$ cat src/rtl/jpeg_mcu_seq.sv
// jpeg_mcu_seq: walks a JPEG scan block by block (MCU column, MCU row,
// block within MCU) after the SOF parser publishes the frame geometry.
// It hands one 8x8 block descriptor at a time to the entropy/dequant stage
// and handles restart intervals and end of frame.
module jpeg_mcu_seq (
    input  logic        clk,
    input  logic        rst,
    input  logic        frame_clr,
    input  logic        co_en,
    input  logic        co_411,
    input  logic [12:0] co_mcu_w,
    input  logic [12:0] co_mcu_h,
    input  logic [1:0]  sof_y_qt,
    input  logic [1:0]  sof_cb_qt,
    input  logic [1:0]  sof_cr_qt,
    input  logic [15:0] rst_intv,
    input  logic        blk_done,
    input  logic        rstm_ack,
    output logic        blk_vld,
    output logic [1:0]  blk_comp,
    output logic [2:0]  blk_idx,
    output logic [1:0]  blk_qt,
    output logic [12:0] mcu_x,
    output logic [12:0] mcu_y,
    output logic        mcu_last,
    output logic        dc_clr,
    output logic        rstm_req,
    output logic        frame_done,
    output logic        geo_err
);

    typedef enum logic [2:0] {
        S_IDLE     = 3'd0,
        S_LOAD     = 3'd1,
        S_RUN      = 3'd2,
        S_WAIT_RST = 3'd3,
        S_DONE     = 3'd4
    } state_t;

    state_t state_q, state_d;

    // Frame configuration captured from the SOF parser
    logic        cfg_411_q, cfg_411_d;
    logic [12:0] cfg_w_q, cfg_w_d;
    logic [12:0] cfg_h_q, cfg_h_d;
    logic [1:0]  qt_y_q, qt_y_d;
    logic [1:0]  qt_cb_q, qt_cb_d;
    logic [1:0]  qt_cr_q, qt_cr_d;
    logic [15:0] intv_q, intv_d;

    // Scan position and restart bookkeeping
    logic [2:0]  idx_q, idx_d;
    logic [12:0] x_q, x_d;
    logic [12:0] y_q, y_d;
    logic [15:0] rcnt_q, rcnt_d;

    // Registered descriptor/status outputs
    logic        vld_q, vld_d;
    logic [1:0]  comp_q, comp_d;
    logic [1:0]  qt_q, qt_d;
    logic        last_q, last_d;
    logic        dc_clr_q, dc_clr_d;
    logic        rstm_req_q, rstm_req_d;
    logic        frame_done_q, frame_done_d;
    logic        geo_err_q, geo_err_d;

    logic [2:0]  last_idx;
    logic [2:0]  idx_inc;
    logic [12:0] w_m1;
    logic [12:0] h_m1;
    logic [15:0] rcnt_inc;

    // Component carried by a block index: 4:2:0 has four luma blocks first.
    function automatic logic [1:0] comp_of(input logic [2:0] idx, input logic is411);
        if (is411) begin
            if (idx < 3'd4)
                return 2'd0;
            else if (idx == 3'd4)
                return 2'd1;
            else
                return 2'd2;
        end
        return idx[1:0];
    endfunction

    function automatic logic [1:0] qt_of(input logic [1:0] comp, input logic [1:0] qy,
                                         input logic [1:0] qcb, input logic [1:0] qcr);
        case (comp)
            2'd0:    return qy;
            2'd1:    return qcb;
            default: return qcr;
        endcase
    endfunction

    assign last_idx = cfg_411_q ? 3'd5 : 3'd2;
    assign idx_inc  = idx_q + 3'd1;
    assign w_m1     = cfg_w_q - 13'd1;
    assign h_m1     = cfg_h_q - 13'd1;
    assign rcnt_inc = rcnt_q + 16'd1;

    // Next-state, counter and output decode for the scan sequencer
    always_comb begin
        state_d      = state_q;
        cfg_411_d    = cfg_411_q;
        cfg_w_d      = cfg_w_q;
        cfg_h_d      = cfg_h_q;
        qt_y_d       = qt_y_q;
        qt_cb_d      = qt_cb_q;
        qt_cr_d      = qt_cr_q;
        intv_d       = intv_q;
        idx_d        = idx_q;
        x_d          = x_q;
        y_d          = y_q;
        rcnt_d       = rcnt_q;
        vld_d        = vld_q;
        comp_d       = comp_q;
        qt_d         = qt_q;
        last_d       = last_q;
        dc_clr_d     = 1'b0;
        rstm_req_d   = rstm_req_q;
        frame_done_d = frame_done_q;
        geo_err_d    = geo_err_q;

        case (state_q)
            S_IDLE: begin
                if (co_en) begin
                    cfg_411_d = co_411;
                    cfg_w_d   = co_mcu_w;
                    cfg_h_d   = co_mcu_h;
                    qt_y_d    = sof_y_qt;
                    qt_cb_d   = sof_cb_qt;
                    qt_cr_d   = sof_cr_qt;
                    intv_d    = rst_intv;
                    state_d   = S_LOAD;
                end
            end
            S_LOAD: begin
                if (cfg_w_q == 13'd0 || cfg_h_q == 13'd0) begin
                    geo_err_d    = 1'b1;
                    frame_done_d = 1'b1;
                    state_d      = S_DONE;
                end else begin
                    idx_d    = 3'd0;
                    x_d      = 13'd0;
                    y_d      = 13'd0;
                    rcnt_d   = 16'd0;
                    comp_d   = 2'd0;
                    qt_d     = qt_y_q;
                    last_d   = 1'b0;
                    vld_d    = 1'b1;
                    dc_clr_d = 1'b1;
                    state_d  = S_RUN;
                end
            end
            S_RUN: begin
                if (blk_done) begin
                    if (idx_q != last_idx) begin
                        // Next block inside the same MCU
                        idx_d  = idx_inc;
                        comp_d = comp_of(idx_inc, cfg_411_q);
                        qt_d   = qt_of(comp_of(idx_inc, cfg_411_q), qt_y_q, qt_cb_q, qt_cr_q);
                        last_d = (idx_inc == last_idx);
                    end else begin
                        // MCU complete
                        rcnt_d = rcnt_inc;
                        if (x_q == w_m1 && y_q == h_m1) begin
                            vld_d        = 1'b0;
                            frame_done_d = 1'b1;
                            state_d      = S_DONE;
                        end else begin
                            idx_d  = 3'd0;
                            comp_d = 2'd0;
                            qt_d   = qt_y_q;
                            last_d = 1'b0;
                            if (x_q == w_m1) begin
                                x_d = 13'd0;
                                y_d = y_q + 13'd1;
                            end else begin
                                x_d = x_q + 13'd1;
                            end
                            if (intv_q != 16'd0 && rcnt_inc == intv_q) begin
                                vld_d      = 1'b0;
                                rstm_req_d = 1'b1;
                                state_d    = S_WAIT_RST;
                            end
                        end
                    end
                end
            end
            S_WAIT_RST: begin
                if (rstm_ack) begin
                    rstm_req_d = 1'b0;
                    rcnt_d     = 16'd0;
                    vld_d      = 1'b1;
                    dc_clr_d   = 1'b1;
                    state_d    = S_RUN;
                end
            end
            S_DONE: begin
                state_d = S_DONE;
            end
            default: begin
                state_d = S_IDLE;
            end
        endcase
    end

    // Control and output registers; either clear returns everything to idle
    always_ff @(posedge clk) begin
        if (rst || frame_clr) begin
            state_q      <= S_IDLE;
            idx_q        <= 3'd0;
            x_q          <= 13'd0;
            y_q          <= 13'd0;
            rcnt_q       <= 16'd0;
            vld_q        <= 1'b0;
            comp_q       <= 2'd0;
            qt_q         <= 2'd0;
            last_q       <= 1'b0;
            dc_clr_q     <= 1'b0;
            rstm_req_q   <= 1'b0;
            frame_done_q <= 1'b0;
            geo_err_q    <= 1'b0;
        end else begin
            state_q      <= state_d;
            idx_q        <= idx_d;
            x_q          <= x_d;
            y_q          <= y_d;
            rcnt_q       <= rcnt_d;
            vld_q        <= vld_d;
            comp_q       <= comp_d;
            qt_q         <= qt_d;
            last_q       <= last_d;
            dc_clr_q     <= dc_clr_d;
            rstm_req_q   <= rstm_req_d;
            frame_done_q <= frame_done_d;
            geo_err_q    <= geo_err_d;
        end
    end

    // Frame configuration holds until the next co_en in IDLE
    always_ff @(posedge clk) begin
        cfg_411_q <= cfg_411_d;
        cfg_w_q   <= cfg_w_d;
        cfg_h_q   <= cfg_h_d;
        qt_y_q    <= qt_y_d;
        qt_cb_q   <= qt_cb_d;
        qt_cr_q   <= qt_cr_d;
        intv_q    <= intv_d;
    end

    assign blk_vld    = vld_q;
    assign blk_comp   = comp_q;
    assign blk_idx    = idx_q;
    assign blk_qt     = qt_q;
    assign mcu_x      = x_q;
    assign mcu_y      = y_q;
    assign mcu_last   = last_q;
    assign dc_clr     = dc_clr_q;
    assign rstm_req   = rstm_req_q;
    assign frame_done = frame_done_q;
    assign geo_err    = geo_err_q;

endmodule

$ cat config.mk
export PLATFORM = ihp-sg13g2
export DESIGN_NAME = jpeg_mcu_seq
export DESIGN_NICKNAME = d
export VERILOG_FILES = /design/src/rtl/jpeg_mcu_seq.sv
export SDC_FILE = /design/constraint.sdc
export NUM_CORES = 1
export LEC_CHECK = 0
export BUFFER_PORTS_ARGS = -buffer_cell sg13g2_buf_1
export CAP_MARGIN = 5
export CORE_ASPECT_RATIO = 0.75
export CORE_UTILIZATION = 45
export CTS_CLUSTER_DIAMETER = 60
export CTS_CLUSTER_SIZE = 4
export DETAILED_ROUTE_END_ITERATION = 6
export GPL_TIMING_DRIVEN = 0
export PLACE_DENSITY = 0.65
export SYNTH_ARGS = -nofsm -noshare
export SYNTH_HDL_FRONTEND = slang
export SYNTH_SLANG_ARGS = --single-unit
$ cat constraint.sdc
create_clock -name clk -period 2.64 [get_ports clk]
set_input_delay 0.264 -clock clk [delete_from_list [all_inputs] [get_ports clk]]
set_output_delay 0.264 -clock clk [all_outputs]
set_load 0.1 [all_outputs]
==> Word-level counts from Yosys, hierarchy flattened <==
Cells that the tools add are included.
{ "totals": {"word_cells": 150, "output_inout_bits": 39, "reg_bits": 107} }
{ "op_classes": {"n_mux": 78, "n_reduce_logical": 22, "n_addsub": 6, "magnitude_cmp": 1, "n_eq_ne": 23} }
{ "op_table": {"columns": ["operator", "n"], "rows": [
  ["$mux 13", 9],
  ["$mux 16", 4],
  ["$pmux 13 s2", 2],
  ["$pmux 16 s3", 1],
  ["$mux 3", 12],
  ["$mux 2", 15],
  ["$add 13x1->13 const B", 2],
  ["$eq 13x13->1", 2],
  ["$logic_not 13->1", 2],
  ["$sub 13x1->13 const B", 2],
  ["$mux 1", 25],
  ["$ne 2x2->1 const B", 10],
  ["$reduce_and 5->1", 4],
  ["$reduce_and 6->1", 3],
  ["$add 16x1->16 const B", 1],
  ["$eq 16x16->1", 1],
  ["$reduce_bool 16->1", 1],
  ["$pmux 3 s5", 1],
  ["$pmux 2 s2", 3],
  ["$pmux 1 s2", 4],
  ["$eq 3x2->1 const B", 2],
  ["$eq 3x3->1 const B", 2],
  ["$ne 3x3->1 const B", 2],
  ["$pmux 3 s2", 1],
  ["15 further kinds", 19]
]} }

==> Depth between registers and ports, before layout <==
Gate-level depths: netlist of run 1.
{ "depth": {"ltp_word": 14, "mapped_depth": 12, "mapped_depth_nobuf": 8} }

==> Least setup slack after synthesis of run 1 <==
Ideal clock, no wire load.
{ "synth_timing": {"path_kind": "register to register", "start": "register x_q[3] (netlist: mcu_x[3])", "end": "register idx_q[0] (netlist: blk_idx[0])", "t_required_ns": 2.518, "setup_ns": 0.122, "slack_ns": 0.660, "path_stages_with_launch": 12, "period_less_slack_ns": 1.980, "arrival_ns": 1.859, "cell_sequence": "dfrbpq_1 > buf_1 > xnor2_1 > nor2b_1 > o21ai_1 > a221oi_1 > nand3_1 > buf_4 > nor3_2 > a21o_2 > buf_8 > mux2_1"} }
{ "synth_between": {"elab_chain_len": 4} }
{ "synth_rtl": {"columns": ["element", "line", "text"], "rows": [
  ["from (decl)", "53", "logic [12:0] x_q, x_d;"],
  ["from (signal assigned)", "213", "x_q <= 13'd0;"],
  ["from (signal assigned)", "227", "x_q <= x_d;"],
  ["$eq 13x13->1", "166", "if (x_q == w_m1 && y_q == h_m1) begin"],
  ["$logic_and 1x1->1", "166", null],
  ["$ne 3x3->1 (no line)", null, null],
  ["$reduce_and 4->1 (no line)", null, null],
  ["to (signal assigned)", "226", "idx_q <= idx_d;"],
  ["to (decl)", "52", "logic [2:0] idx_q, idx_d;"]
]} }
No other way between the ends.
A chain may end at the register's enable or synchronous reset.

==> Final worst setup path of run 1 <==
{ "layout_timing": {"start": "register cfg_w_q[0]", "end": "register x_q[9] (netlist: mcu_x[9])"} }
{ "layout_between": {"elab_chain_len": 7, "word_cells_on_any_way": 13, "classes_between": "1 x add/sub; 3 x eq/ne; 5 x mux; 4 x reduce/logical"} }
{ "layout_rtl": {"columns": ["element", "line", "text"], "rows": [
  ["from (decl)", "44", "logic [12:0] cfg_w_q, cfg_w_d;"],
  ["from (signal assigned)", "244", "cfg_w_q <= cfg_w_d;"],
  ["$sub 13x1->13", "97", "assign w_m1 = cfg_w_q - 13'd1;"],
  ["$eq 13x13->1", "166, 175", null],
  ["$mux 13", "175", "if (x_q == w_m1) begin"],
  ["$mux 13", "166", null],
  ["$mux 13", "157", "if (idx_q != last_idx) begin"],
  ["$mux 13", "156", "if (blk_done) begin"],
  ["$pmux 13 s2", "124", "case (state_q)"]
]} }
Several ways; a longest one is shown, not always the timed one. The select of a mux whose other input is x is not followed.

==> results_dict.tcl, run 1 <==
set metrics [dict create \
    worst_pin_slew_ns 0.4754 \
    hold_path.class "input pin to flop" \
    cts_num_sinks 107 \
    grt_usage_pct 8.973 \
    h-tree-depth 4 \
    synthFlopType "dfrbpq_1" \
    cts_buffer_depth 2 \
    crit_type "flop to flop" \
    cp_common_cell "buf_4" \
    ios 94 \
    crit_path_start "cfg_w_q[0]" \
    drv_fanout 1 \
    setup_viol 0 \
    rr_worst_depth 13 \
    violations "max-fanout violations" \
    die_y_um 180.5 \
    hold_viol 0 \
    grt_pass1_vias 6564 \
    n_antenna_cell 0 \
    cpPeakStageDelay_ns 0.30 \
    crit_buf_inv 5 \
    firstDrtPassIters 5 \
    synth_seq_area_share_pct 41.26 \
    syn_area_um2 12710 \
    fmax_ghz 0.4438 \
    clkTransAtPathRegs_ns 0.03 \
    netlist_top_cells_area "dfrbpq_1 41%, mux2_1 10%, a21oi_1 4.5%" \
    ir_worst_vdd_mv 13.30 \
    finalNetCount 1136 \
    p_total_mw 4.163 \
    yosys.area.top_type_share_pct 41.26 \
    rsz0062_at_grt "false" \
    status "finished, violations left" \
    numCtsBuffers 17 \
    worst-path-stages 13 \
    p_leak_nw 850.2 \
    cts_tree "done" \
    post_drt_wl_per_cell_um 25.47 \
    clk_latency_ns 0.30 \
    synth_cell_types 33 \
    max-slew-margin-rel_pct 81.04 \
    vias 6354 \
    cp_max_fo 8 \
    drt-total-wl_mm 27.61 \
    r2r_slack_ns 0.39 \
    dieArea_um2 41350 \
    core_area_um2 27790 \
    place.gp.congestion 0.4906 \
    die_w_um 229.0 \
    start_util_pct 45.73 \
    drive_gt1_share_pct 3.413 \
    crit_end "mcu_x[9]" \
    grt_start_max_net_pins 17 \
    synth_top_area_cell "dfrbpq_1" \
    p_per_area_nw_per_um2 273.6 \
    vias_per_cell 5.862 \
    grt_pass1_wl_mm 43.03 \
    final-max-slew-violation-count 0 \
    synthCells 825 \
    path_delay_family "buffers and inverters" \
    crit_required_ns 2.81 \
    area_delta_synth_final_pct 19.73 \
    avgSynthCellArea_um2 15.40 \
    cap_viol_max_count 0 \
    root_buffer "buf_8" \
    drt_iter0_markers 375 \
    tns_ns 0 \
    cts_post_setup_buffers_inserted 0 \
    crit_path_top_delay_cell "a221oi_1" \
    antenna_found_initial 0 \
    skew_ns 0.004821 \
    r2r_end "mcu_x[9]" \
    dp_hpwl_mm 22.17 \
    min_period_ns 2.253 \
    r2r_start "cfg_w_q[0]" \
    period_share_pct 85.35 \
    rows 38 \
    path_cells "buf_4, or4_1, buf_1, nor3_1, a22oi_1, a221oi_1, nand3_1, buf_4, nor3_2, buf_4, buf_1, o21ai_1, a21oi_1" \
    ys_seq_elements 107 \
    grt-ovfl-total 0 \
    crit_path_start_kind "flop" \
    io_buffer_count 93 \
    end_kind "flop" \
    nWellTaps 0 \
    postRouteAntennaNets 0 \
    drc 0 \
    crit_arrival_ns 2.42 \
    yosys_warnings 1 \
]
==> cells in the final DEF, fill, tap and decap left out, drive strengths merged, types with 25 or more instances in the layout <==
cell type	count
a21oi	63
buf	234
dfrbpq	107
inv	33
mux2	72
nand2	37
nand3	47
nand4	25
nor2	51
nor3	31
o21ai	57
tiehi	107
==> how the worst min path moves through the flow <==
stage,cells after the start,endpoint,start
after floorplan,1,qt_y_q[0],qt_y_q[0]
after global placement,2,frame_done,frame_done
after detailed placement,2,frame_done,frame_done
after CTS,2,qt_cb_q[0],sof_cb_qt[0]
after global routing,2,cfg_w_q[6],co_mcu_w[6]
final,2,intv_q[2],rst_intv[2]
==> state kept, by name, indices dropped and copies added, names as in the netlist, 3 cells and up <==
signal / count
rcnt_q: 16
cfg_h_q: 13
mcu_x: 13
intv_q: 16
mcu_y: 13
blk_idx: 3
state_q: 3
cfg_w_q: 13
==> Yosys cell counts, types with 10 or more instances <==
cell	count
dfrbpq_1	107
buf_1	73
mux2_1	72
a21oi_1	63
o21ai_1	57
nor2_1	51
nand3_1	47
nand2_1	37
inv_1	28
nor3_1	27
nand4_1	25
and2_1	22
nand2b_1	22
nand3b_1	21
nor2b_1	18
a22oi_1	17
nor4_1	17
xnor2_1	17
a21o_1	16
and3_1	13
or3_1	12
or2_1	11
xor2_1	10
==> worst reg2reg max path, stage delays in order (launching register included) <==
cell and delay (ns):
dfrbpq_1 0.17, buf_4 0.09, or4_1 0.20, buf_1 0.10
nor3_1 0.13, a22oi_1 0.10, a221oi_1 0.30, nand3_1 0.13
buf_4 0.13, nor3_2 0.21, buf_4 0.17, buf_1 0.19
o21ai_1 0.11, a21oi_1 0.09
==> cell type report <==
class	count	area, um^2
fill	1588	12570
multi-input combinational	603	6621
sequential	107	5242
timing repair buffer	131	950.7
tie	107	776.6
clock buffer	17	749.3
buffer	86	694.9
inverter	28	152.4
clock inverter	5	27.22
==> power by group <==
group / switching, mW / internal [mW]
logic: 0.200 / 0.194
registers: 0.0635 / 2.31
clock network: 0.482 / 0.913
total: 0.745 / 3.42
==> repair_timing <==
action                                  CTS  global route
endpoints found under the setup margin    0             1
hold buffers                              0             0
gates resized for setup                   0             1
==> routing by layer <==
| metal | global-route usage (%) | vias to the layer above | share of wire, % | wire length (um) |
|---|---|---|---|---|
| Metal3 | 16.48 | 124 | 50 | 13760 |
| Metal1 | - | 3403 | - | - |
| Metal4 | 0 | 4 | 1.9 | 527 |
| Metal2 | 19.58 | 2823 | 48 | 13310 |
| Metal5 | 0 | - | 0.036 | 10 |
==> per-stage QoR <==
step	setup slack [ns]	hold slack [ns]	instance area (um^2)	utilization [%]	std cells
3_5_place_dp	0.2608	0.2958	14430	51.92	1062
3_3_place_gp	0.3796	0.2828	14150	50.93	1024
4_1_cts	0.2293	0.1233	15200	54.71	1084
2_1_floorplan	0.6595	0.2993	13480	-	931
6_report	0.3867	0.1465	15210	54.75	1084
5_1_grt	0.1542	0.1113	15210	54.75	1084
==> logic make-up (layout without fill, tap and decap cells) <==
group                     Yosys count  after routing  synth area share, %
and+or+nand+nor                   345            345                26.35
AOI/OAI and AO/OA                 159            159                12.30
muxes                              72             72                10.28
xor gates and xnor gates           27             27                3.085
other                               1            107              0.05712
buffers and inverters             114            267                6.669
DFF                               107            107                41.26
Note: power is estimated with default switching activity, not from simulation.
==> run 2: changes to the inputs <==
--- a/config.mk
+++ b/config.mk
@@ -12,7 +12,6 @@
 export CTS_CLUSTER_DIAMETER = 60
 export CTS_CLUSTER_SIZE = 4
 export DETAILED_ROUTE_END_ITERATION = 6
-export GPL_TIMING_DRIVEN = 0
 export PLACE_DENSITY = 0.65
 export SYNTH_ARGS = -nofsm -noshare
 export SYNTH_HDL_FRONTEND = slang
==> results_dict.tcl, run 2 (same netlist as run 1, synthesis figures left out) <==
set metrics [dict create \
    grt-ovfl-total 0 \
    cp_common_cell "nand3_1" \
    metal2Wirelength_mm 12.65 \
    reg.largest.list "intv_q x16, rcnt_q x16" \
    worst_pin_slew_ns 0.4531 \
    nWellTaps 0 \
    skew_ns 0.003175 \
    cts_post_setup_buffers_inserted 0 \
    grt_pass1_vias 6409 \
    hold_viol 0 \
    drive_gt1_share_pct 2.569 \
    h-tree-depth 4 \
    hold_path.class "input pin to flop" \
    place.gp.congestion 0.4979 \
    path_delay_family "simple AND/OR/NAND/NOR gates" \
    cp_max_fo 7 \
    cts_hold_buffers 0 \
    placed_area_um2 13840 \
    die_w_um 229.0 \
    vias 6063 \
    tns_ns 0 \
    ios 94 \
    wl_metal3_mm 12.30 \
    root_buffer "buf_8" \
    final_common_cell "buf_1" \
    min_period_ns 2.085 \
    cts_resized 0 \
    post_drt_wl_per_cell_um 25.27 \
    firstDrtPassIters 4 \
    cts_tree "done" \
    io_buffer_count 93 \
    violations "max-fanout violations" \
    die_y_um 180.5 \
    vias_per_cell 5.991 \
    drt-total-wl_mm 25.57 \
    clkTransAtPathRegs_ns 0.03 \
    drc 0 \
    cts_buffer_depth 2 \
    end_kind "flop" \
    cpPeakStageDelay_ns 0.37 \
    postLayoutCellArea_um2 14620 \
    rsz0062_at_grt "false" \
    crit_buf_inv 0 \
    crit_path_start_kind "flop" \
    path_cells "nor4_2, nand3_1, mux2_1, a22oi_1, and3_1, nand4_1, or4_1, nand3_1" \
    drt_iter0_markers 301 \
    cts_num_sinks 107 \
    crit_arrival_ns 2.27 \
    max-slew-margin-rel_pct 81.93 \
    drv_fanout 1 \
    p_per_area_nw_per_um2 282.8 \
    core_area_um2 27790 \
    p_leak_nw 879.1 \
    fmax_ghz 0.4796 \
    grt_pass1_wl_mm 41.23 \
    cap_viol_max_count 0 \
    antenna_found_initial 0 \
    fill_cells 1615 \
    area_delta_synth_final_pct 15.02 \
    final_cell_mix "142 x buf_1, 107 x dfrbpq_1, 107 x tiehi" \
    final-max-slew-violation-count 0 \
    setup_viol 0 \
    ir_worst_vdd_mv 7.255 \
    crit_required_ns 2.82 \
    status "finished, violations left" \
    n_antenna_cell 0 \
    numCtsBuffers 17 \
    crit_type "flop to flop" \
    finalNetCount 1064 \
    start_util_pct 45.73 \
    rows 38 \
    wl_metal4_um 556 \
    grt_start_max_net_pins 17 \
    dieArea_um2 41350 \
    clk_latency_ns 0.30 \
    crit_path_top_delay_cell "nand4_1" \
    dp_hpwl_mm 20.01 \
    postRouteAntennaNets 0 \
    grt_usage_pct 8.434 \
    period_share_pct 78.98 \
]
## run 2: report_power, final
group	total [mW]	internal [mW]	switching, mW
Sequential	2.39	2.31	0.0835
Combinational	0.346	0.178	0.168
Clock	1.39	0.913	0.480
## run 2: cell type report
class                   count  area (um^2)  area share [%]
clock inverters             5        27.22          0.1862
repair buffers            145         1058           7.238
tie cells                 107        776.6           5.313
clock buffers              17        749.3           5.127
flip-flops and latches    107         5242           35.87
multi-input cells         603         6610           45.23
inverters                  28        152.4           1.043
## run 2: final timing paths
kind                from         end  slack (ns)  cells after the start
min          rst_intv[2]   intv_q[2]        0.15                      2
max           cfg_w_q[0]   mcu_y[11]        0.56                      8
max reg2reg   cfg_w_q[0]   mcu_y[11]        0.56                      8
min reg2reg   frame_done  frame_done        0.29                      2
## run 2: per-layer routing
layer | global-route usage (%) | part of all wire (%)
Metal4 | 0 | 2.2
Metal2 | 19.14 | 49
Metal5 | 0 | 0.23
Metal3 | 14.90 | 48
## run 2: per-stage QoR
stage	total power [mW]	utilization [%]	instances	hold slack, ns	setup slack (ns)
final	4.134	52.60	1012	0.1457	0.5550
after global routing	4.273	52.60	1012	0.1112	0.3235
after CTS	4.163	52.60	1012	0.1173	0.5579
after detailed placement	2.757	49.80	990	0.2856	0.5810
after global placement	2.750	49.80	990	0.2867	0.6631
after floorplan	2.673	-	931	0.2993	0.6595
==> run 3: changes to the inputs <==
--- a/config.mk
+++ b/config.mk
@@ -12,7 +12,7 @@
 export CTS_CLUSTER_DIAMETER = 60
 export CTS_CLUSTER_SIZE = 4
 export DETAILED_ROUTE_END_ITERATION = 6
-export PLACE_DENSITY = 0.65
+export PLACE_DENSITY = 0.68
 export SYNTH_ARGS = -nofsm -noshare
 export SYNTH_HDL_FRONTEND = slang
 export SYNTH_SLANG_ARGS = --single-unit
==> constraint.sdc (replaced) <==
create_clock -name clk -period 1.8 [get_ports clk]
set_input_delay 0.18 -clock clk [delete_from_list [all_inputs] [get_ports clk]]
set_output_delay 0.18 -clock clk [all_outputs]
set_load 0.1 [all_outputs]
==> results_dict.tcl, run 3 (same netlist as run 1, synthesis figures left out) <==
set metrics [dict create \
    status "finished, violations left" \
    violations "max-fanout violations, negative setup slack" \
    p_total_mw 6.198 \
    h-tree-depth 4 \
    dieArea_um2 41350 \
    start_util_pct 45.73 \
    p_leak_nw 837.6 \
    stdcell_count 1103 \
    vias_per_cell 5.776 \
    die_w_um 229.0 \
    netSwitchingFraction_pct 17.87 \
    firstDrtPassIters 4 \
    crit_arrival_ns 2.01 \
    drv_fanout 1 \
    setup_viol 7 \
    drive_gt1_share_pct 8.613 \
    postLayoutCellArea_um2 15700 \
    cts_buffer_depth 2 \
    grt_start_max_net_pins 17 \
    final_common_cell "buf_1" \
    fmax_ghz 0.5497 \
    grt_usage_pct 8.736 \
    antenna_found_initial 0 \
    min_period_ns 1.819 \
    io_buffer_count 93 \
    cpPeakStageDelay_ns 0.25 \
    root_buffer "buf_8" \
    fin_ws_ns -0.01908 \
    hold_path.class "input pin to flop" \
    crit_path_start_kind "flop" \
    power_frac_seq_pct 56.3 \
    placed_area_um2 14420 \
    path_cells "or4_1, o21ai_1, nand3b_1, a221oi_1, buf_2, nand3_1, nor3_2, a21o_2, mux2_1" \
    p_switching_mw 1.108 \
    internal_power_mw 5.090 \
    nWellTaps 0 \
    clk_latency_ns 0.30 \
    crit_path_top_delay_cell "or4_1" \
    worst-path-stages 9 \
    r2r_slack_ns -0.02 \
    cap_viol_max_count 0 \
    cp_max_fo 6 \
    grt_pass1_vias 6720 \
    crit_required_ns 1.99 \
    final_cell_mix "202 x buf_1, 107 x tiehi, 86 x dfrbpq_1" \
    drt-total-wl_mm 26.52 \
    period_share_pct 101.1 \
    drt_iter0_markers 370 \
    ir_worst_vdd_mv 7.931 \
    dp_hpwl_mm 20.94 \
    dp_cells 1049 \
    finalNetCount 1145 \
    cts_num_sinks 107 \
    fill_cells 1533 \
    pwr-share-comb_pct 9.5 \
    grt_pass1_wl_mm 42.62 \
    place.gp.congestion 0.5066 \
    crit_buf_inv 1 \
    rows 38 \
    ios 94 \
    whs_path_depth 2 \
    grt-ovfl-total 0 \
    hold_viol 0 \
    end_kind "flop" \
    path_delay_family "simple AND/OR/NAND/NOR gates" \
    core_area_um2 27790 \
    clkTransAtPathRegs_ns 0.03 \
    area_delta_synth_final_pct 23.58 \
    drc 0 \
    numCtsBuffers 17 \
    rr_worst_depth 9 \
    crit_type "flop to flop" \
    die_y_um 180.5 \
    fin_util_pct 56.51 \
    vias 6371 \
    postRouteAntennaNets 0 \
    power_frac_clock_pct 34.2 \
    preCtsSetupSlack_ns -0.1251 \
    n_antenna_cell 0 \
    post_drt_wl_per_cell_um 24.05 \
    skew_ns 0.005296 \
    p_per_area_nw_per_um2 394.8 \
    cts_tree "done" \
    worst_pin_slew_ns 0.4504 \
    reg.largest.list "intv_q x16, rcnt_q x16" \
    final-max-slew-violation-count 0 \
    rsz0062_at_grt "true" \
    max-slew-margin-rel_pct 82.04 \
]
## run 3: worst register-to-register path: stages (launching register included)
cell and delay (ns):
dfrbpq_2 0.20, or4_1 0.25, o21ai_1 0.14, nand3b_1 0.12
a221oi_1 0.14, buf_2 0.13, nand3_1 0.16, nor3_2 0.16
a21o_2 0.21, mux2_1 0.18
## run 3: stage by stage
stage | TNS, ns | hold WS [ns]
finish | -0.08494 | 0.06127
global route | -2.238 | 0.02012
CTS | 0 | 0.03603
detailed placement | -1.640 | 0.2904
global placement | -0.03906 | 0.2847
floorplan | 0 | 0.2993
## run 3: power groups by stage
stage / Clock, mW / Sequential [mW] / Combinational [mW]
finish: 2.12 / 3.49 / 0.586
global route: 2.25 / 3.51 / 0.647
CTS: 2.16 / 3.49 / 0.572
detailed placement: 0 / 3.52 / 0.566
global placement: 0 / 3.51 / 0.555
floorplan: 0 / 3.49 / 0.433
## run 3: cell type report
class | instances | area (um^2) | share of cell area, %
tie cells | 107 | 776.6 | 4.946
repair buffers | 226 | 1925 | 12.26
inverters | 28 | 152.4 | 0.9707
clock buffers | 27 | 821.9 | 5.235
clock inverters | 5 | 27.22 | 0.1733
multi-input cells | 603 | 6719 | 42.79
flip-flops and latches | 107 | 5280 | 33.63
## run 3: worst paths after layout
path	from	to
max	cfg_w_q[1]	mcu_last
min	rst_intv[2]	intv_q[2]
max reg2reg	cfg_w_q[1]	mcu_last
min reg2reg	frame_done	frame_done
## run 3: timing repair
item                       in CTS  in global routing
hold buffers                    0                  0
pin swaps                       4                 54
gates resized for setup         5                 38
setup endpoints to repair      33                 40
setup buffers                   4                 18
## run 3: routing by layer
metal	routed length (um)	track usage, %	vias to the layer above
Metal4	563	0	0
Metal1	-	-	3429
Metal2	13250	20.08	2817
Metal3	12710	15.23	125
Metal5	0	0	-
